File: src/rtl/qrs_pkg.sv
// qrs_pkg
// Shared types and arithmetic helpers for the QRS threshold controller.
//   qrs_state_t    : controller state encoding
//   QRS_DATA_WIDTH : default sample / threshold width
//   sat_clip       : clamp a value to a signed w-bit range
//   ewma_step      : cur + ((tgt - cur) >>> sh), the 1/2^sh running estimate step
//   thr_calc       : npk + ((spk - npk) >>> 2), saturated to w bits
package qrs_pkg;

   typedef enum logic [1:0] {
      ST_LEARN   = 2'd0,
      ST_SEARCH  = 2'd1,
      ST_QRS_WIN = 2'd2,
      ST_REFRACT = 2'd3
   } qrs_state_t;

   localparam int QRS_DATA_WIDTH = 11;

   function automatic int sat_clip(input int v, input int w);
      int hi;
      int lo;
      hi = (1 <<< (w - 1)) - 1;
      lo = -(1 <<< (w - 1));
      if (v > hi) return hi;
      if (v < lo) return lo;
      return v;
   endfunction

   function automatic int ewma_step(input int cur, input int tgt, input int sh);
      return cur + ((tgt - cur) >>> sh);
   endfunction

   // Evaluated at 32 bits, which covers the DATA_WIDTH+2 intermediate range.
   function automatic int thr_calc(input int spk, input int npk, input int w);
      return sat_clip(npk + ((spk - npk) >>> 2), w);
   endfunction

endpackage

File: src/rtl/counter_fsm.sv
// counter_fsm
// Down-counting window timer. A start pulse loads MAX_VAL and raises o_active
// on the same edge; o_active then stays high for exactly MAX_VAL ce ticks.
//   i_clk    : system clock
//   i_nrst   : asynchronous active-low reset
//   i_ce     : count enable
//   i_start  : one-clock load pulse
//   o_active : window active (registered)
//   o_last   : high on the ce that terminates the window
module counter_fsm #(
   parameter int MAX_VAL = 72
) (
   input  logic i_clk,
   input  logic i_nrst,
   input  logic i_ce,
   input  logic i_start,
   output logic o_active,
   output logic o_last
);

   localparam int CW = $clog2(MAX_VAL + 1);

   logic [CW-1:0] cnt;

   assign o_last = o_active && i_ce && (cnt == CW'(1));

   always_ff @(posedge i_clk or negedge i_nrst) begin
      if (!i_nrst) begin
         cnt      <= '0;
         o_active <= 1'b0;
      end else if (i_start) begin
         cnt      <= CW'(MAX_VAL);
         o_active <= 1'b1;
      end else if (i_ce && o_active) begin
         if (cnt == CW'(1)) begin
            cnt      <= '0;
            o_active <= 1'b0;
         end else begin
            cnt <= cnt - 1'b1;
         end
      end
   end

endmodule

File: src/rtl/qrs_threshold_ctrl.sv
// qrs_threshold_ctrl
// Adaptive threshold / window controller for the QRS detector. Learns initial
// signal and noise levels, then tracks the peak in each QRS window and updates
// running signal (spk) and noise (npk) estimates, emitting one R-peak event per
// accepted window with its amplitude and RR interval.
//   i_clk, i_nrst              : clock, asynchronous active-low reset
//   i_ce                       : sample-rate enable
//   i_signal_in                : filtered ECG sample (signed)
//   i_qrs_win_active           : QRS window flag from the detector
//   o_threshold                : detection threshold
//   o_refractory_win_active    : refractory window active
//   o_qrs_search_en            : detector search enable
//   o_peak_valid               : one-clock R-peak event
//   o_peak_value, o_rr_interval: peak amplitude and RR interval of last event
//
// state      | meaning
// -----------+-------------------------------------------------------------
// ST_LEARN   | collect max of first LEARN_LEN samples to seed spk/npk
// ST_SEARCH  | detector enabled, track noise max, wait for a QRS window
// ST_QRS_WIN | track peak inside the window, update estimates on exit
// ST_REFRACT | refractory timer running, window flag ignored
module qrs_threshold_ctrl
   import qrs_pkg::*;
#(
   parameter int DATA_WIDTH  = QRS_DATA_WIDTH,
   parameter int LEARN_LEN   = 360,
   parameter int REFRACT_LEN = 72,
   parameter int RR_WIDTH    = 12
) (
   input  logic                         i_clk,
   input  logic                         i_nrst,
   input  logic                         i_ce,
   input  logic signed [DATA_WIDTH-1:0] i_signal_in,
   input  logic                         i_qrs_win_active,
   output logic signed [DATA_WIDTH-1:0] o_threshold,
   output logic                         o_refractory_win_active,
   output logic                         o_qrs_search_en,
   output logic                         o_peak_valid,
   output logic signed [DATA_WIDTH-1:0] o_peak_value,
   output logic [RR_WIDTH-1:0]          o_rr_interval
);

   localparam logic signed [DATA_WIDTH-1:0] S_MAX = {1'b0, {(DATA_WIDTH-1){1'b1}}};
   localparam logic signed [DATA_WIDTH-1:0] S_MIN = {1'b1, {(DATA_WIDTH-1){1'b0}}};
   localparam int                           LCW   = $clog2(LEARN_LEN + 1);
   localparam logic [RR_WIDTH-1:0]          RR_MAX = '1;

   function automatic logic signed [DATA_WIDTH-1:0] smax(
      input logic signed [DATA_WIDTH-1:0] a,
      input logic signed [DATA_WIDTH-1:0] b
   );
      return (a > b) ? a : b;
   endfunction

   qrs_state_t                   state;
   logic [LCW-1:0]               learn_cnt;
   logic signed [DATA_WIDTH-1:0] learn_max;
   logic signed [DATA_WIDTH-1:0] noise_max;
   logic signed [DATA_WIDTH-1:0] peak_max;
   logic signed [DATA_WIDTH-1:0] spk;
   logic signed [DATA_WIDTH-1:0] npk;
   logic                         thr_upd;
   logic [RR_WIDTH-1:0]          rr_cnt;
   logic [RR_WIDTH-1:0]          rr_pending;
   logic                         seen_qrs;

   logic signed [DATA_WIDTH-1:0] learn_new;
   logic signed [DATA_WIDTH-1:0] peak_new;
   logic [RR_WIDTH-1:0]          rr_inc;
   logic                         refr_start;
   logic                         refr_last;

   always_comb begin
      learn_new = smax(learn_max, i_signal_in);
      // The exit sample also belongs to the window, so a one-tick window
      // still sees both of its samples.
      peak_new  = smax(peak_max, i_signal_in);
      rr_inc    = (rr_cnt == RR_MAX) ? rr_cnt : rr_cnt + 1'b1;
   end

   // Combinational start so the timer's active output rises on the same edge
   // that moves the FSM into refractory.
   assign refr_start = (state == ST_QRS_WIN) && i_ce && !i_qrs_win_active;

   counter_fsm #(
      .MAX_VAL (REFRACT_LEN)
   ) u_refract (
      .i_clk    (i_clk),
      .i_nrst   (i_nrst),
      .i_ce     (i_ce),
      .i_start  (refr_start),
      .o_active (o_refractory_win_active),
      .o_last   (refr_last)
   );

   always_ff @(posedge i_clk or negedge i_nrst) begin
      if (!i_nrst) begin
         state           <= ST_LEARN;
         learn_cnt       <= '0;
         learn_max       <= S_MIN;
         noise_max       <= S_MIN;
         peak_max        <= S_MIN;
         spk             <= '0;
         npk             <= '0;
         thr_upd         <= 1'b0;
         rr_cnt          <= '0;
         rr_pending      <= '0;
         seen_qrs        <= 1'b0;
         o_threshold     <= S_MAX;
         o_qrs_search_en <= 1'b0;
         o_peak_valid    <= 1'b0;
         o_peak_value    <= '0;
         o_rr_interval   <= '0;
      end else begin
         o_peak_valid <= 1'b0;
         thr_upd      <= 1'b0;
         if (thr_upd) begin
            o_threshold <= DATA_WIDTH'(thr_calc(int'(spk), int'(npk), DATA_WIDTH));
         end
         if (i_ce) begin
            if (state != ST_LEARN) begin
               rr_cnt <= rr_inc;
            end
            case (state)
               ST_LEARN: begin
                  learn_max <= learn_new;
                  learn_cnt <= learn_cnt + 1'b1;
                  if (learn_cnt == LCW'(LEARN_LEN - 1)) begin
                     spk             <= learn_new >>> 1;
                     npk             <= learn_new >>> 3;
                     thr_upd         <= 1'b1;
                     state           <= ST_SEARCH;
                     o_qrs_search_en <= 1'b1;
                  end
               end
               ST_SEARCH: begin
                  if (i_qrs_win_active) begin
                     // The window's opening sample is signal, not noise.
                     state           <= ST_QRS_WIN;
                     o_qrs_search_en <= 1'b0;
                     peak_max        <= i_signal_in;
                     rr_cnt          <= '0;
                     rr_pending      <= seen_qrs ? rr_inc : '0;
                     seen_qrs        <= 1'b1;
                  end else begin
                     noise_max <= smax(noise_max, i_signal_in);
                  end
               end
               ST_QRS_WIN: begin
                  if (i_qrs_win_active) begin
                     peak_max <= peak_new;
                  end else begin
                     spk <= DATA_WIDTH'(sat_clip(ewma_step(int'(spk), int'(peak_new), 3), DATA_WIDTH));
                     npk <= DATA_WIDTH'(sat_clip(ewma_step(int'(npk), int'(noise_max), 3), DATA_WIDTH));
                     thr_upd       <= 1'b1;
                     o_peak_value  <= peak_new;
                     o_rr_interval <= rr_pending;
                     o_peak_valid  <= 1'b1;
                     noise_max     <= S_MIN;
                     state         <= ST_REFRACT;
                  end
               end
               ST_REFRACT: begin
                  if (refr_last) begin
                     state           <= ST_SEARCH;
                     o_qrs_search_en <= 1'b1;
                  end
               end
               default: state <= ST_LEARN;
            endcase
         end
      end
   end

endmodule

File: config.mk
export PLATFORM = asap7
export DESIGN_NAME = qrs_threshold_ctrl
export DESIGN_NICKNAME = d
export VERILOG_FILES = /design/src/rtl/qrs_pkg.sv /design/src/rtl/counter_fsm.sv /design/src/rtl/qrs_threshold_ctrl.sv
export SDC_FILE = /design/constraint.sdc
export NUM_CORES = 1
export LEC_CHECK = 0
export ABC_AREA = 0
export BUFFER_PORTS_ARGS = -buffer_cell BUFx2_ASAP7_75t_R
export CAP_MARGIN = 10
export CELL_PAD_IN_SITES_DETAIL_PLACEMENT = 0
export CELL_PAD_IN_SITES_GLOBAL_PLACEMENT = 1
export CORE_ASPECT_RATIO = 0.8
export CORE_UTILIZATION = 45
export CORNER = TC
export CTS_BUF_LIST = BUFx16f_ASAP7_75t_R
export DETAILED_ROUTE_END_ITERATION = 8
export GPL_TIMING_DRIVEN = 1
export PLACE_DENSITY = 0.75
export SYNTH_ARGS = -nofsm -noshare
export SYNTH_HDL_FRONTEND = slang
export SYNTH_SLANG_ARGS = --single-unit
File: constraint.sdc
# times in ps, capacitances in fF
create_clock -name i_clk -period 1104 [get_ports i_clk]
set_input_delay 0 -clock i_clk [delete_from_list [all_inputs] [get_ports i_clk]]
set_output_delay 0 -clock i_clk [all_outputs]
set_load 2 [all_outputs]
==> Word-level counts from Yosys, hierarchy flattened <==
Cells that the tools add are included.
{ "classes": {"addsub": 9, "multipliers": 0, "div": 0, "magnitude_cmp": 9, "eq_ne": 13, "n_shift": 0, "muxes": 76, "n_bitwise": 2, "reduce_logical": 22} }
{ "op_table": {"columns": ["cell", "count"], "rows": [
  ["11-bit two-way mux", 20],
  ["11-bit one-hot mux with 2 select lines", 4],
  ["12-bit two-way mux", 5],
  ["12-bit by 11-bit greater-than comparator with 1-bit output, second input constant", 3],
  ["12-bit by 11-bit < comparator with 1-bit output, second input constant", 3],
  ["11-bit by 11-bit subtractor with 12-bit output", 3],
  ["1-bit two-way mux", 34],
  ["11-bit greater-than comparator", 3],
  ["10-bit two-way mux", 3],
  ["11-bit by 9-bit adder with 12-bit output", 2],
  ["7-bit two-way mux", 3],
  ["5-bit AND reduction", 3],
  ["2-bit inequality test, second input constant", 7],
  ["11-bit by 10-bit adder with 12-bit output", 1],
  ["12-bit by 1-bit adder with 12-bit output, second input constant", 1],
  ["12-bit equality test, second input constant", 1],
  ["2-bit nonzero test", 5],
  ["9-bit by 1-bit adder with 9-bit output, second input constant", 1],
  ["9-bit equality test, second input constant", 1],
  ["3-bit AND reduction", 3],
  ["2-bit two-way mux", 4],
  ["2-bit one-hot mux with 4 select lines", 1],
  ["4-bit AND reduction", 2],
  ["7-bit by 1-bit equality test with 1-bit output, second input constant", 1],
  ["11 further kinds", 17]
]} }
{ "totals": {"reg_bits": 136, "latchBits": 0, "ram_bits": 0, "mem_bits_ro": 0, "input_bits": 15, "output_inout_bits": 37, "wordCells": 150, "memories": 0} }

==> Depth between registers and ports, before layout <==
Gate-level depths: netlist (run 1).
{ "logic_depth": {"depth_word": 17, "mapped_depth": 22, "ltp_nobuf": 22} }

==> Cells and area by module <==
Synthesis (run 1) repeated with hierarchy kept, for this count alone.
{ "hier_totals": {"hier_cells": 1014, "area_unflattened_um2": 141.134} }
{ "by_module_without_submodules": {"columns": ["mod", "instances", "cells_per_inst", "area_each_um2", "seq_area_each_um2"], "rows": [
  ["qrs_threshold_ctrl", 1, 975, 135.011, 48.522],
  ["counter_fsm", 1, 39, 6.124, 3.033]
]} }

==> Worst setup path after synthesis (run 1) <==
Ideal clock, no wire load.
{ "synth_path": {"kind": "register -> register", "from": "register peak_max[9]", "to": "register spk[8]", "setup_ps": 27.8, "arrival_ps": 663.7, "required_ps": 1076.2, "path_slack_ps": 412.5, "stages_incl_launch_ff": 22, "n_path_buf": 2, "period_less_slack_ps": 691.5, "cell_sequence": "DFFASRHQNx1 > XNOR2x2 > OR5x1 > AO211x2 > AO21x2 > BUFx6f > BUFx4f > AOI21x1 > AND5x1 > OR2x2 > XOR2x2 > FAx1 > INVx1 > AO21x1 > OAI22x1 > OA31x2 > OA31x2 > MAJx2 > OA21x2 > XNOR2x2 > AO21x1 > AOI22x1"} }
{ "synth_between": {"elab_chain_len": 14, "word_cells_on_any_way": 21, "classes_between": "add/sub: 2; order compare: 3; mux: 16"} }
{ "synth_rtl": {"columns": ["element", "line", "source"], "rows": [
  ["start: declaration", "qrs_threshold_ctrl.sv:59", "logic signed [DATA_WIDTH-1:0] peak_max;"],
  ["start signal: assignment", "qrs_threshold_ctrl.sv:141", "peak_max <= i_signal_in;"],
  ["start signal: assignment", "qrs_threshold_ctrl.sv:151", "peak_max <= peak_new;"],
  ["11-bit greater-than comparator", "qrs_threshold_ctrl.sv:52", "return (a > b) ? a : b;"],
  ["11-bit two-way mux *", "qrs_threshold_ctrl.sv:52", null],
  ["11-bit by 11-bit subtractor with 12-bit output *", "qrs_pkg.sv:30", "return cur + ((tgt - cur) >>> sh);"],
  ["11-bit by 9-bit adder with 12-bit output *", "qrs_pkg.sv:30", null],
  ["12-bit by 11-bit < comparator with 1-bit output", "qrs_pkg.sv:25", "if (v < lo) return lo;"],
  ["1-bit two-way mux (2 in series)", "qrs_pkg.sv:25", null],
  ["1-bit two-way mux", "qrs_threshold_ctrl.sv:150", "if (i_qrs_win_active) begin"],
  ["1-bit two-way mux", "qrs_threshold_ctrl.sv:124", "case (state)"],
  ["1-bit two-way mux", "qrs_threshold_ctrl.sv:120", "if (i_ce) begin"],
  ["11-bit two-way mux", "qrs_pkg.sv:26", "return v;"],
  ["11-bit two-way mux *", "qrs_pkg.sv:25", null],
  ["11-bit two-way mux *", "qrs_threshold_ctrl.sv:150", null],
  ["11-bit one-hot mux with 2 select lines *", "qrs_threshold_ctrl.sv:124", null],
  ["end signal: assignment", "qrs_threshold_ctrl.sv:129", "spk <= learn_new >>> 1;"],
  ["end signal: assignment", "qrs_threshold_ctrl.sv:153", "spk <= DATA_WIDTH'(sat_clip(ewma_step(int'(spk), int'(peak_new), 3), DATA_WIDTH));"],
  ["end: declaration", "qrs_threshold_ctrl.sv:60", "logic signed [DATA_WIDTH-1:0] spk;"]
]} }
Every way passes the cells marked *; elsewhere a longest branch is shown, timed or not. The select of a mux whose other input is x is not followed.
A chain may end at the register's enable or synchronous reset.

==> Final worst setup path (run 1) <==
{ "layout_path": {"from": "register peak_max[9]", "to": "register spk[10]"} }
Same word-level chain as after synthesis.

==> reports/qor.yml, run 1 <==
grt_max_degree: 95
p_int_mw: 0.800
wl_m2_um: 1360
grtUsageTotal_pct: 8.98
die_y_um: 18.0
path_class: "reg -> reg"
ant_nets: 0
slew_headroom_pct: 26.1
drtIter0Drc: 246
cts_buffers: 17
synth_cell_type_count: 44
num_io_pins: 52
path_max_fanout: 11
synth_top_cell_area_share_pct: 35.9
critical_path.max_stage_delay_ps: 77
path_cells: "XNOR2x2 -> OR5x1 -> AOI211x1 -> OA211x2 -> AO21x1 -> XNOR2x2 -> AO21x1 -> AO22x2 -> AO21x1 -> OAI21x1 -> FAx1 -> XOR2x2 -> OR2x2 -> OA21x2 -> OR4x1 -> OA211x2 -> OA22x2"
finalHoldViolCount: 0
die_w_um: 22.0
routedWlPerCell_um: 2.21
synth_comb_area_leader: "compound AO/OA/AOI/OAI gates"
reg2regPathDepth: 17
hpwl_um: 2100
cp.depth: 17
start_util_pct: 46.0
outcome: "finished, final reports clean"
finalClockSkew_ps: 7.00
reg2reg_slack_ps: 369
cp-startpoint: "peak_max[9]"
ys_warn_count: 1
p_seq_share_pct: 22.4
p_comb_share_pct: 63.4
postCtsSetupRepairBufs: 0
first_pass_iters: 3
dieArea_sq_um: 394
port-buffer-count: 51
period_needed_ps: 735
wl_m3_um: 1270
p_total_mw: 1.35
drive_above_1_share_pct: 37.2
vias: 9652
critPathArrivalTime_ps: 787
power_frac_clock_pct: 14.2
start_kind: "register"
area_delta_synth_final_pct: 12.1
cts_tree: "done"
rows: 58
htree_num_levels: 4
grt_pass1_vias: 8403
min_period_over_period_pct: 66.6
cts_sinks: 136
synth_fa_ha_area_share_pct: 8.24
drv_cap: 0
cts-root-buf: "BUFx16f"
max_freq_mhz: 1360
crit_path_top_delay_cell: "DFFASRHQNx1"
min_path_type: "in -> reg"
synth.top_cells.by_area: "DFFASRHQNx1 (36%), XNOR2x2 (7.2%), MAJx2 (5.7%)"
async_reset_ff_share_pct: 100
clock_latency_ps: 63
p_sw_mw: 0.551
leakagePower_nw: 117
syn_area_sq_um: 143
core_area_sq_um: 312
synth_top_area_cell: "DFFASRHQNx1"
gp_congestion: 0.572
drv_slew: 0
diodes: 0
synth_xor_area_share_pct: 10.3
synthSimpleGateAreaFrac_pct: 15.3
setup_viol: 0
clk_transition_reported_paths_ps: 13
tightest_slew_ps: 237
vias_per_cell: 7.37
tns_ps: 0
switching_share_pct: 40.8
m4_length_um: 227
rsz0062_at_grt: "no"
timing.rr.end: "spk[10]"
worst_path_most_repeated_cell: "AO21x1"
cp.buffers_inverters: 0
postSynthCellCount: 1014
required_ps: 1155
gr-total-overflow: 0
cpLargestDelayFamily: "compound AO/OA/AOI/OAI gates"
drc: 0
yosysSeqAreaShare_pct: 35.9
power_density_mw_per_mm2: 8410
crit_end: "spk[10]"
r2r-start: "peak_max[9]"
synth_ff_type: "DFFASRHQNx1"
final_nets: 1214
ys_seq_elements: 136
wl_um: 2900
grt_pass1_wl_um: 4510
synth_area_per_cell_sq_um: 0.141
critPathCaptureType: "register"
clk_path_buf_depth: 2
irDropWorstVdd_mv: 3.02
synth-compound-area-share_pct: 23.1
fillers: 1637
[flip-flops by register name, summed over array words and instances (netlist names), 2 cells and up]
register,count
learn_cnt,9
learn_max,11
noise_max,11
npk,11
o_peak_value,11
o_rr_interval,12
o_threshold,11
peak_max,11
rr_cnt,12
rr_pending,12
spk,11
state,2
u_refract.cnt,7
[power by group through the flow]
stage / clock network, mW / registers [mW] / logic (mW)
floorplan: 0 / 0.275 / 0.809
global placement: 0 / 0.305 / 0.854
detailed placement: 0 / 0.306 / 0.856
CTS: 0.193 / 0.303 / 0.860
global route: 0.198 / 0.308 / 0.895
finish: 0.191 / 0.303 / 0.857
[per-layer routing]
layer	share of wire, %	track usage, %
M6	0	0
M5	1.4	1.62
M4	7.8	2.48
M3	44	15.6
M2	47	24.7
M7	0	0
[cells by family (layout without fill, tap and decap cells)]
logic type | after synthesis | in the layout
flops | 136 | 136
buf+inv | 175 | 220
compound gates | 288 | 288
fa+ha+maj | 80 | 80
other cells | 1 | 136
xor+xnor | 92 | 92
simple gates | 242 | 242
[layout by cell type, fill, tap and decap left out, drive strengths merged, types with 5 or more instances in the layout]
cell       netlist  routed
AOI21           14      14
AO21            91      91
AND2            37      37
OAI21           26      26
OA211           23      23
OA22             6       6
TIEHI            1     136
OA21            72      72
NAND2           62      62
AOI22            9       9
OR4              9       9
AO211            9       9
OAI22           13      13
FA              18      18
OR3             23      23
OA31             5       5
NOR2            38      38
AND4            11      11
XOR2            23      23
AOI211           6       6
BUF             63      93
OR2             27      27
INV            112     124
XNOR2           69      69
MAJ             62      62
AND3            26      26
DFFASRHQN      136     136
[metrics by stage]
step	util, %	cell area (sq um)	hold WS [ps]	worst slack, ps	cells
floorplan	-	149	-26.7	413	1149
global placement	48.6	152	25.4	386	1257
detailed placement	48.6	152	24.5	379	1257
CTS	51.5	161	0.0317	373	1309
global route	51.5	161	1.92	345	1310
finish	51.5	161	2.80	369	1310
[how the worst min path moves through the flow]
stage	start	end	slack, ps	depth (start not counted)
final	i_ce	rr_cnt[6]	3	4
after global routing	i_signal_in[8]	peak_max[8]	2	3
after CTS	i_qrs_win_active	peak_max[10]	0.03	4
after detailed placement	i_nrst	learn_max[6]	24	1
after global placement	i_nrst	learn_max[6]	25	1
after floorplan	i_nrst	learn_max[10]	-27	0
[area by class of cell]
type / count / area (sq um) / area share [%]
clock buffers: 17 / 5.45 / 3.39
clock inverters: 15 / 2.10 / 1.31
inverters: 112 / 4.90 / 3.05
multi-input cells: 702 / 81.7 / 50.8
flip-flops and latches: 136 / 51.6 / 32.1
well taps: 116 / 3.38 / 2.10
tie cells: 136 / 5.95 / 3.70
repair buffers: 76 / 5.69 / 3.54
[synthesized netlist by cell type (6+ instances only)]
| cell | count |
|---|---|
| NOR2x1 | 38 |
| AOI21x1 | 14 |
| OA211x2 | 23 |
| AND4x1 | 11 |
| OA21x2 | 72 |
| AND2x2 | 37 |
| OAI22x1 | 13 |
| BUFx2 | 50 |
| OA22x2 | 6 |
| AND3x1 | 26 |
| OR2x2 | 27 |
| OAI21x1 | 26 |
| XNOR2x2 | 64 |
| AO211x2 | 9 |
| OR4x1 | 9 |
| MAJx2 | 62 |
| INVx1 | 112 |
| DFFASRHQNx1 | 136 |
| FAx1 | 18 |
| AO21x1 | 88 |
| XOR2x2 | 23 |
| AOI211x1 | 6 |
| AOI22x1 | 9 |
| NAND2x1 | 62 |
| OR3x1 | 23 |
[tightest hold or removal path, stage by stage]
cell and delay (ps):
BUFx2 13, BUFx2 27, BUFx2 26, AOI21x1 11
[repair_timing]
action                    in CTS  in global routing
resized for setup              0                  0
hold endpoints to repair      76                  2
hold buffers                  20                  1
Note: power is estimated with default switching activity, not from simulation.
==> run 2, diff against run 1 <==
--- a/config.mk
+++ b/config.mk
@@ -5,7 +5,7 @@
 export SDC_FILE = /design/constraint.sdc
 export NUM_CORES = 1
 export LEC_CHECK = 0
-export ABC_AREA = 0
+export ABC_AREA = 1
 export BUFFER_PORTS_ARGS = -buffer_cell BUFx2_ASAP7_75t_R
 export CAP_MARGIN = 10
 export CELL_PAD_IN_SITES_DETAIL_PLACEMENT = 0
@@ -16,7 +16,7 @@
 export CTS_BUF_LIST = BUFx16f_ASAP7_75t_R
 export DETAILED_ROUTE_END_ITERATION = 8
 export GPL_TIMING_DRIVEN = 1
-export PLACE_DENSITY = 0.75
+export PLACE_DENSITY = 0.79
 export SYNTH_ARGS = -nofsm -noshare
 export SYNTH_HDL_FRONTEND = slang
 export SYNTH_SLANG_ARGS = --single-unit
==> constraint.sdc (replaced) <==
# times in ps, capacitances in fF
create_clock -name i_clk -period 650 [get_ports i_clk]
set_input_delay 0 -clock i_clk [delete_from_list [all_inputs] [get_ports i_clk]]
set_output_delay 0 -clock i_clk [all_outputs]
set_load 2 [all_outputs]
==> run 2 against run 1 <==
  * Global-route usage increased by 1.1 points
  * First-iteration DRC count shrank 33%
  * Critical path type unchanged
  * Synthesized cell count grew 21%
==> reports/qor.yml, run 2 <==
critPathArrivalTime_ps: 679
wl_m3_um: 1590
finalHoldViolCount: 0
tightest_slew_ps: 263
grt_pass1_vias: 9994
synth_area_per_cell_sq_um: 0.126
clk_transition_reported_paths_ps: 13
grt_max_degree: 50
grt_pass1_wl_um: 5280
path_cells: "INVx2 -> OA211x2 -> AO21x1 -> MAJx2 -> FAx1 -> INVx1 -> FAx1 -> INVx1 -> FAx1 -> FAx1 -> INVx1 -> FAx1 -> FAx1 -> MAJx2 -> AO21x1 -> NAND2x1 -> OA211x2 -> AOI21x1 -> AND2x2 -> OR3x1 -> AOI21x1"
dpl-instance-area_sq_um: 168
critical_path.max_stage_delay_ps: 66
vias_per_cell: 7.06
clk_path_buf_depth: 2
wl_um: 3440
period_needed_ps: 641
synth_ff_type: "DFFASRHQNx1"
dieArea_sq_um: 423
ys_warn_count: 1
cts-root-buf: "BUFx16f"
vias: 11379
drive_above_1_share_pct: 25.9
path_class: "reg -> reg"
min_path_type: "in -> reg"
yosysSeqAreaShare_pct: 33.3
layout_common_cells: "INVx1 (210), NOR2x1 (170), DFFASRHQNx1 (136), TIEHIx1 (136), AO21x1 (112)"
fin_area_sq_um: 180
ant_nets: 0
hpwl_um: 2610
area_delta_synth_final_pct: 15.9
drtIter0Drc: 164
grtUsageTotal_pct: 10.0
port-buffer-count: 51
first_pass_iters: 4
reg_top3: "o_rr_interval (12), rr_cnt (12), rr_pending (12)"
synth_most_common_cell: "INVx1"
required_ps: 688
rsz0062_at_grt: "yes"
wl_m2_um: 1450
setup_viol: 0
slew_headroom_pct: 17.9
start_kind: "register"
htree_num_levels: 4
final_nets: 1509
drv_cap: 0
cts_sinks: 136
reg2reg_slack_ps: 9
async_reset_ff_share_pct: 100
outcome: "finished, final reports clean"
rows: 61
drc: 0
diodes: 0
mostFrequentLayoutCell: "INVx1"
path_max_fanout: 2
synth_top_area_cell: "DFFASRHQNx1"
final_util_pct: 52.7
synth_top_cell_area_share_pct: 33.3
routedWlPerCell_um: 2.14
die_y_um: 18.6
worst_path_most_repeated_cell: "FAx1"
syn_area_sq_um: 155
drv_slew: 0
die_w_um: 22.7
critPathCaptureType: "register"
ys_seq_elements: 136
num_io_pins: 52
synth_common_cells: "INVx1 (213), NOR2x1 (177), DFFASRHQNx1 (136)"
m4_length_um: 350
gp_congestion: 0.581
cts_buffers: 17
max_freq_mhz: 1560
fillers: 1847
core_area_sq_um: 341
crit_path_top_delay_cell: "FAx1"
clock_latency_ps: 67
start_util_pct: 45.5
finalClockSkew_ps: 12.1
cts_tree: "done"
synth.top_cells.by_area: "DFFASRHQNx1 (33%), NOR2x1 (10%), AO21x1 (6.4%)"
synth_cell_type_count: 42
min_period_over_period_pct: 98.6
gr-total-overflow: 0
postSynthCellCount: 1232
[run 2: stage by stage]
| step | std cells | hold slack [ps] | worst slack [ps] | TNS [ps] |
|---|---|---|---|---|
| floorplan | 1367 | -26.7 | -13.2 | -21.9 |
| global placement | 1536 | 28.7 | -7.55 | -12.5 |
| detailed placement | 1536 | 30.8 | -13.8 | -25.0 |
| CTS | 1587 | 2.65 | -3.69 | -3.69 |
| global route | 1611 | 6.12 | -21.4 | -58.2 |
| finish | 1611 | 5.83 | 9.05 | 0 |
[run 2: worst paths after layout]
check | startpoint | cells after the start | endpoint
max | npk[0] | 21 | npk[9]
min | i_signal_in[6] | 4 | noise_max[6]
max reg2reg | npk[0] | 21 | npk[9]
min reg2reg | seen_qrs | 1 | seen_qrs
max in group asynchronous | i_nrst | 5 | rr_cnt[6]
min in group asynchronous | i_nrst | 5 | noise_max[10]
[run 2: layout make-up]
class	instances	area [sq um]	area share, %
Tap cell	122	3.56	1.98
Clock inverter	15	1.69	0.942
Clock buffer	17	5.45	3.04
Sequential cell	136	51.6	28.7
Timing Repair Buffer	142	11.7	6.54
Multi-Input combinational cell	826	90.0	50.1
Tie cell	136	5.95	3.31
Inverter	217	9.62	5.36
[run 2: repair_timing]
item                                    CTS  global route
resized for setup                         1            17
cloned                                    0             1
endpoints found under the setup margin    4             7
pin swaps                                10            35
endpoints found under the hold margin    69             0
hold buffers                             16             0
setup buffers                             3            23
[run 2: cells by family (layout without fill, tap and decap cells)]
logic type / Yosys count / count (layout) / share of synthesized area, %
flip-flops: 136 / 136 / 33.3
AND/OR/NAND/NOR: 386 / 386 / 22.8
other: 1 / 136 / 0.0282
buffers and inverters: 269 / 391 / 9.13
adder cells (fa/ha/maj): 26 / 26 / 3.05
AO/OA/AOI/OAI: 354 / 354 / 25.5
XOR/XNOR: 60 / 60 / 6.22
[run 2: critical path, delay by kind of cell (launching register included)]
| family | cells | cell delay, ps |
|---|---|---|
| AND/OR/NAND/NOR | 3 | 74 |
| adder cells (fa/ha/maj) | 8 | 273 |
| flip-flops | 1 | 62 |
| buffers and inverters | 4 | 73 |
| AO/OA/AOI/OAI | 6 | 137 |
[run 2: routing by layer]
layer,part of all wire [%],GRT usage (%)
M7,0,0
M2,42,26.4
M4,10,2.93
M3,46,18.4
M6,0,0
M5,1.6,1.76
Power of run 2 is left out: the tool's default activity adds up to more than one toggle a clock period on the data nets, which glitch-free logic cannot reach.
==> run 3, diff against run 2 <==
--- a/config.mk
+++ b/config.mk
@@ -5,7 +5,6 @@
 export SDC_FILE = /design/constraint.sdc
 export NUM_CORES = 1
 export LEC_CHECK = 0
-export ABC_AREA = 1
 export BUFFER_PORTS_ARGS = -buffer_cell BUFx2_ASAP7_75t_R
 export CAP_MARGIN = 10
 export CELL_PAD_IN_SITES_DETAIL_PLACEMENT = 0
@@ -16,7 +15,7 @@
 export CTS_BUF_LIST = BUFx16f_ASAP7_75t_R
 export DETAILED_ROUTE_END_ITERATION = 8
 export GPL_TIMING_DRIVEN = 1
-export PLACE_DENSITY = 0.79
+export PLACE_DENSITY = 0.78
 export SYNTH_ARGS = -nofsm -noshare
 export SYNTH_HDL_FRONTEND = slang
 export SYNTH_SLANG_ARGS = --single-unit
==> run 3 against run 2 <==
  * The run now ends with negative setup slack unresolved
  * Critical path depth fell by 1
  * Global-route usage decreased by 0.49 points
  * Worst setup slack got worse by 37 ps
  * Critical endpoint is now spk[8]
  * Largest cell class unchanged
==> reports/qor.yml, run 3 (synthesis results as in run 1) <==
drc: 0
first_pass_iters: 4
core_area_sq_um: 312
hold_end: "rr_cnt[6]"
hold_depth: 4
setup_viol: 8
outcome: "finished with violations"
r2r-start: "peak_max[8]"
p_seq_share_pct: 19.1
slew_headroom_pct: 25.5
cp-startpoint: "peak_max[8]"
port-buffer-count: 51
reg_top3: "o_rr_interval (12), rr_cnt (12), rr_pending (12)"
path_cells: "XNOR2x1 -> OR5x1 -> AOI211x1 -> BUFx6f -> OA21x2 -> OA21x2 -> AND5x2 -> OR2x2 -> XOR2x2 -> FAx1 -> INVx1 -> AO21x1 -> OAI22x1 -> OA31x2 -> OA31x2 -> MAJx2 -> OA21x2 -> XNOR2x2 -> AO21x1 -> AOI22x1"
critical_path.max_stage_delay_ps: 70
drtIter0Drc: 349
irDropWorstVdd_mv: 5.53
htree_num_levels: 4
hpwl_um: 2240
vias: 10360
drive_above_1_share_pct: 42.7
critPathCaptureType: "register"
finalClockSkew_ps: 6.20
routedWlPerCell_um: 2.14
start_kind: "register"
clk_path_buf_depth: 2
area_delta_synth_final_pct: 19.2
finalNonFillerCells: 1417
fin_ws_ps: -27.5
crit_path_top_delay_cell: "DFFASRHQNx1"
drv_slew: 0
period_needed_ps: 678
fillers: 1623
reg2reg_slack_ps: -28
die_y_um: 18.0
max_freq_mhz: 1480
grt_max_degree: 83
cpLargestDelayFamily: "compound AO/OA/AOI/OAI gates"
tightest_slew_ps: 238
die_w_um: 22.0
gp_congestion: 0.565
cts-root-buf: "BUFx16f"
path_class: "reg -> reg"
path_max_fanout: 5
start_util_pct: 46.0
diodes: 0
switching_share_pct: 39.5
final_nets: 1321
rows: 58
rsz0062_at_grt: "yes"
power_frac_clock_pct: 13.0
power_density_mw_per_mm2: 14600
reg2regPathDepth: 20
p_total_mw: 2.50
finalHoldViolCount: 0
timing.rr.end: "spk[8]"
clk_transition_reported_paths_ps: 12
worst_path_most_repeated_cell: "OA21x2"
violations: "negative setup slack"
wl_um: 3030
grt_pass1_wl_um: 4840
cts_sinks: 136
dieArea_sq_um: 394
p_comb_share_pct: 67.9
leakagePower_nw: 130
gr-total-overflow: 0
critPathArrivalTime_ps: 715
cts_buffers: 17
required_ps: 687
hold_path.startpoint: "i_ce"
cts_tree: "done"
post-place-cells: 1342
min_period_over_period_pct: 104
grt_pass1_vias: 9200
p_sw_mw: 0.988
num_io_pins: 52
vias_per_cell: 7.31
drv_cap: 0
cp.buffers_inverters: 2
ant_nets: 0
layout_common_cells: "DFFASRHQNx1 (136), TIEHIx1 (136), INVx1 (111)"
clock_latency_ps: 62
p_int_mw: 1.51
grtUsageTotal_pct: 9.54
min_path_type: "in -> reg"
run 3: cell count changes in the layout (fill, tap and decap cells not counted), moves of 16 or more:
cell and delta:
NOR2x1 -133, MAJx2 +54, AO21x1 -24, OA21x2 +36
OR2x2 +24, XOR2x2 -16, OAI21x1 -39, INVx1 -99
XNOR2x2 +44, AOI21x1 -37, BUFx3 +35
run 3: layer usage:
metal  vias to the layer above  routed length (um)  GRT usage [%]
M3                         600                1410           17.7
M7                           -                   0              0
M5                           0                  58           1.89
M2                        5896                1270           25.1
M6                           0                   0              0
M1                        3802                   -              -
M4                          62                 287           2.32
run 3: worst reg2reg max path: stages (launching register included):
cell	delay [ps]
DFFASRHQNx1	70
XNOR2x1	31
OR5x1	58
AOI211x1	34
BUFx6f	27
OA21x2	27
OA21x2	27
AND5x2	42
OR2x2	22
XOR2x2	29
FAx1	28
INVx1	26
AO21x1	29
OAI22x1	19
OA31x2	33
OA31x2	27
MAJx2	24
OA21x2	26
XNOR2x2	37
AO21x1	23
AOI22x1	15
run 3: power groups by stage:
stage / logic, mW / clock network, mW / registers [mW]
final: 1.70 / 0.324 / 0.478
after global routing: 1.77 / 0.336 / 0.486
after CTS: 1.69 / 0.326 / 0.478
after detailed placement: 1.64 / 0 / 0.487
after global placement: 1.63 / 0 / 0.485
after floorplan: 1.38 / 0 / 0.468
run 3: worst max path at each step:
| stage | endpoint | slack [ps] | cells past startpoint |
|---|---|---|---|
| 3_3_place_gp | spk[8] | -26 | 20 |
| 3_5_place_dp | spk[8] | -34 | 20 |
| 2_1_floorplan | spk[10] | -30 | 18 |
| 4_1_cts | spk[8] | -27 | 20 |
| 6_report | spk[8] | -28 | 20 |
| 5_1_grt | spk[8] | -49 | 21 |
run 3: cell type report:
type,instances,area [sq um],share of cell area [%]
Clock inverter,15,2.30,1.35
Inverter,112,4.93,2.88
Tie cell,136,5.95,3.48
Tap cell,116,3.38,1.98
Sequential cell,136,51.6,30.2
Timing Repair Buffer,181,15.0,8.76
Clock buffer,17,5.45,3.19
Multi-Input combinational cell,704,82.4,48.2
run 3: repair_timing:
| item | CTS | global route |
|---|---|---|
| pin swaps | 37 | 6 |
| hold buffers | 21 | 0 |
| gates cloned | 3 | 0 |
| resized for setup | 4 | 0 |
| endpoints found under the hold margin | 73 | 0 |
| setup buffers | 16 | 3 |
| setup endpoints to repair | 8 | 9 |
run 3: stage by stage:
| stage | hold WS (ps) | setup WS, ps | utilization [%] | setup TNS [ps] | instance area, sq um |
|---|---|---|---|---|---|
| 3_3_place_gp | 33.7 | -26.4 | 51.0 | -103 | 159 |
| 2_1_floorplan | -26.7 | -30.3 | - | -95.9 | 150 |
| 3_5_place_dp | 32.6 | -33.8 | 51.0 | -147 | 159 |
| 5_1_grt | 4.57 | -49.2 | 54.8 | -286 | 171 |
| 4_1_cts | 0.775 | -26.6 | 54.7 | -106 | 171 |
| 6_report | 4.85 | -27.5 | 54.8 | -103 | 171 |
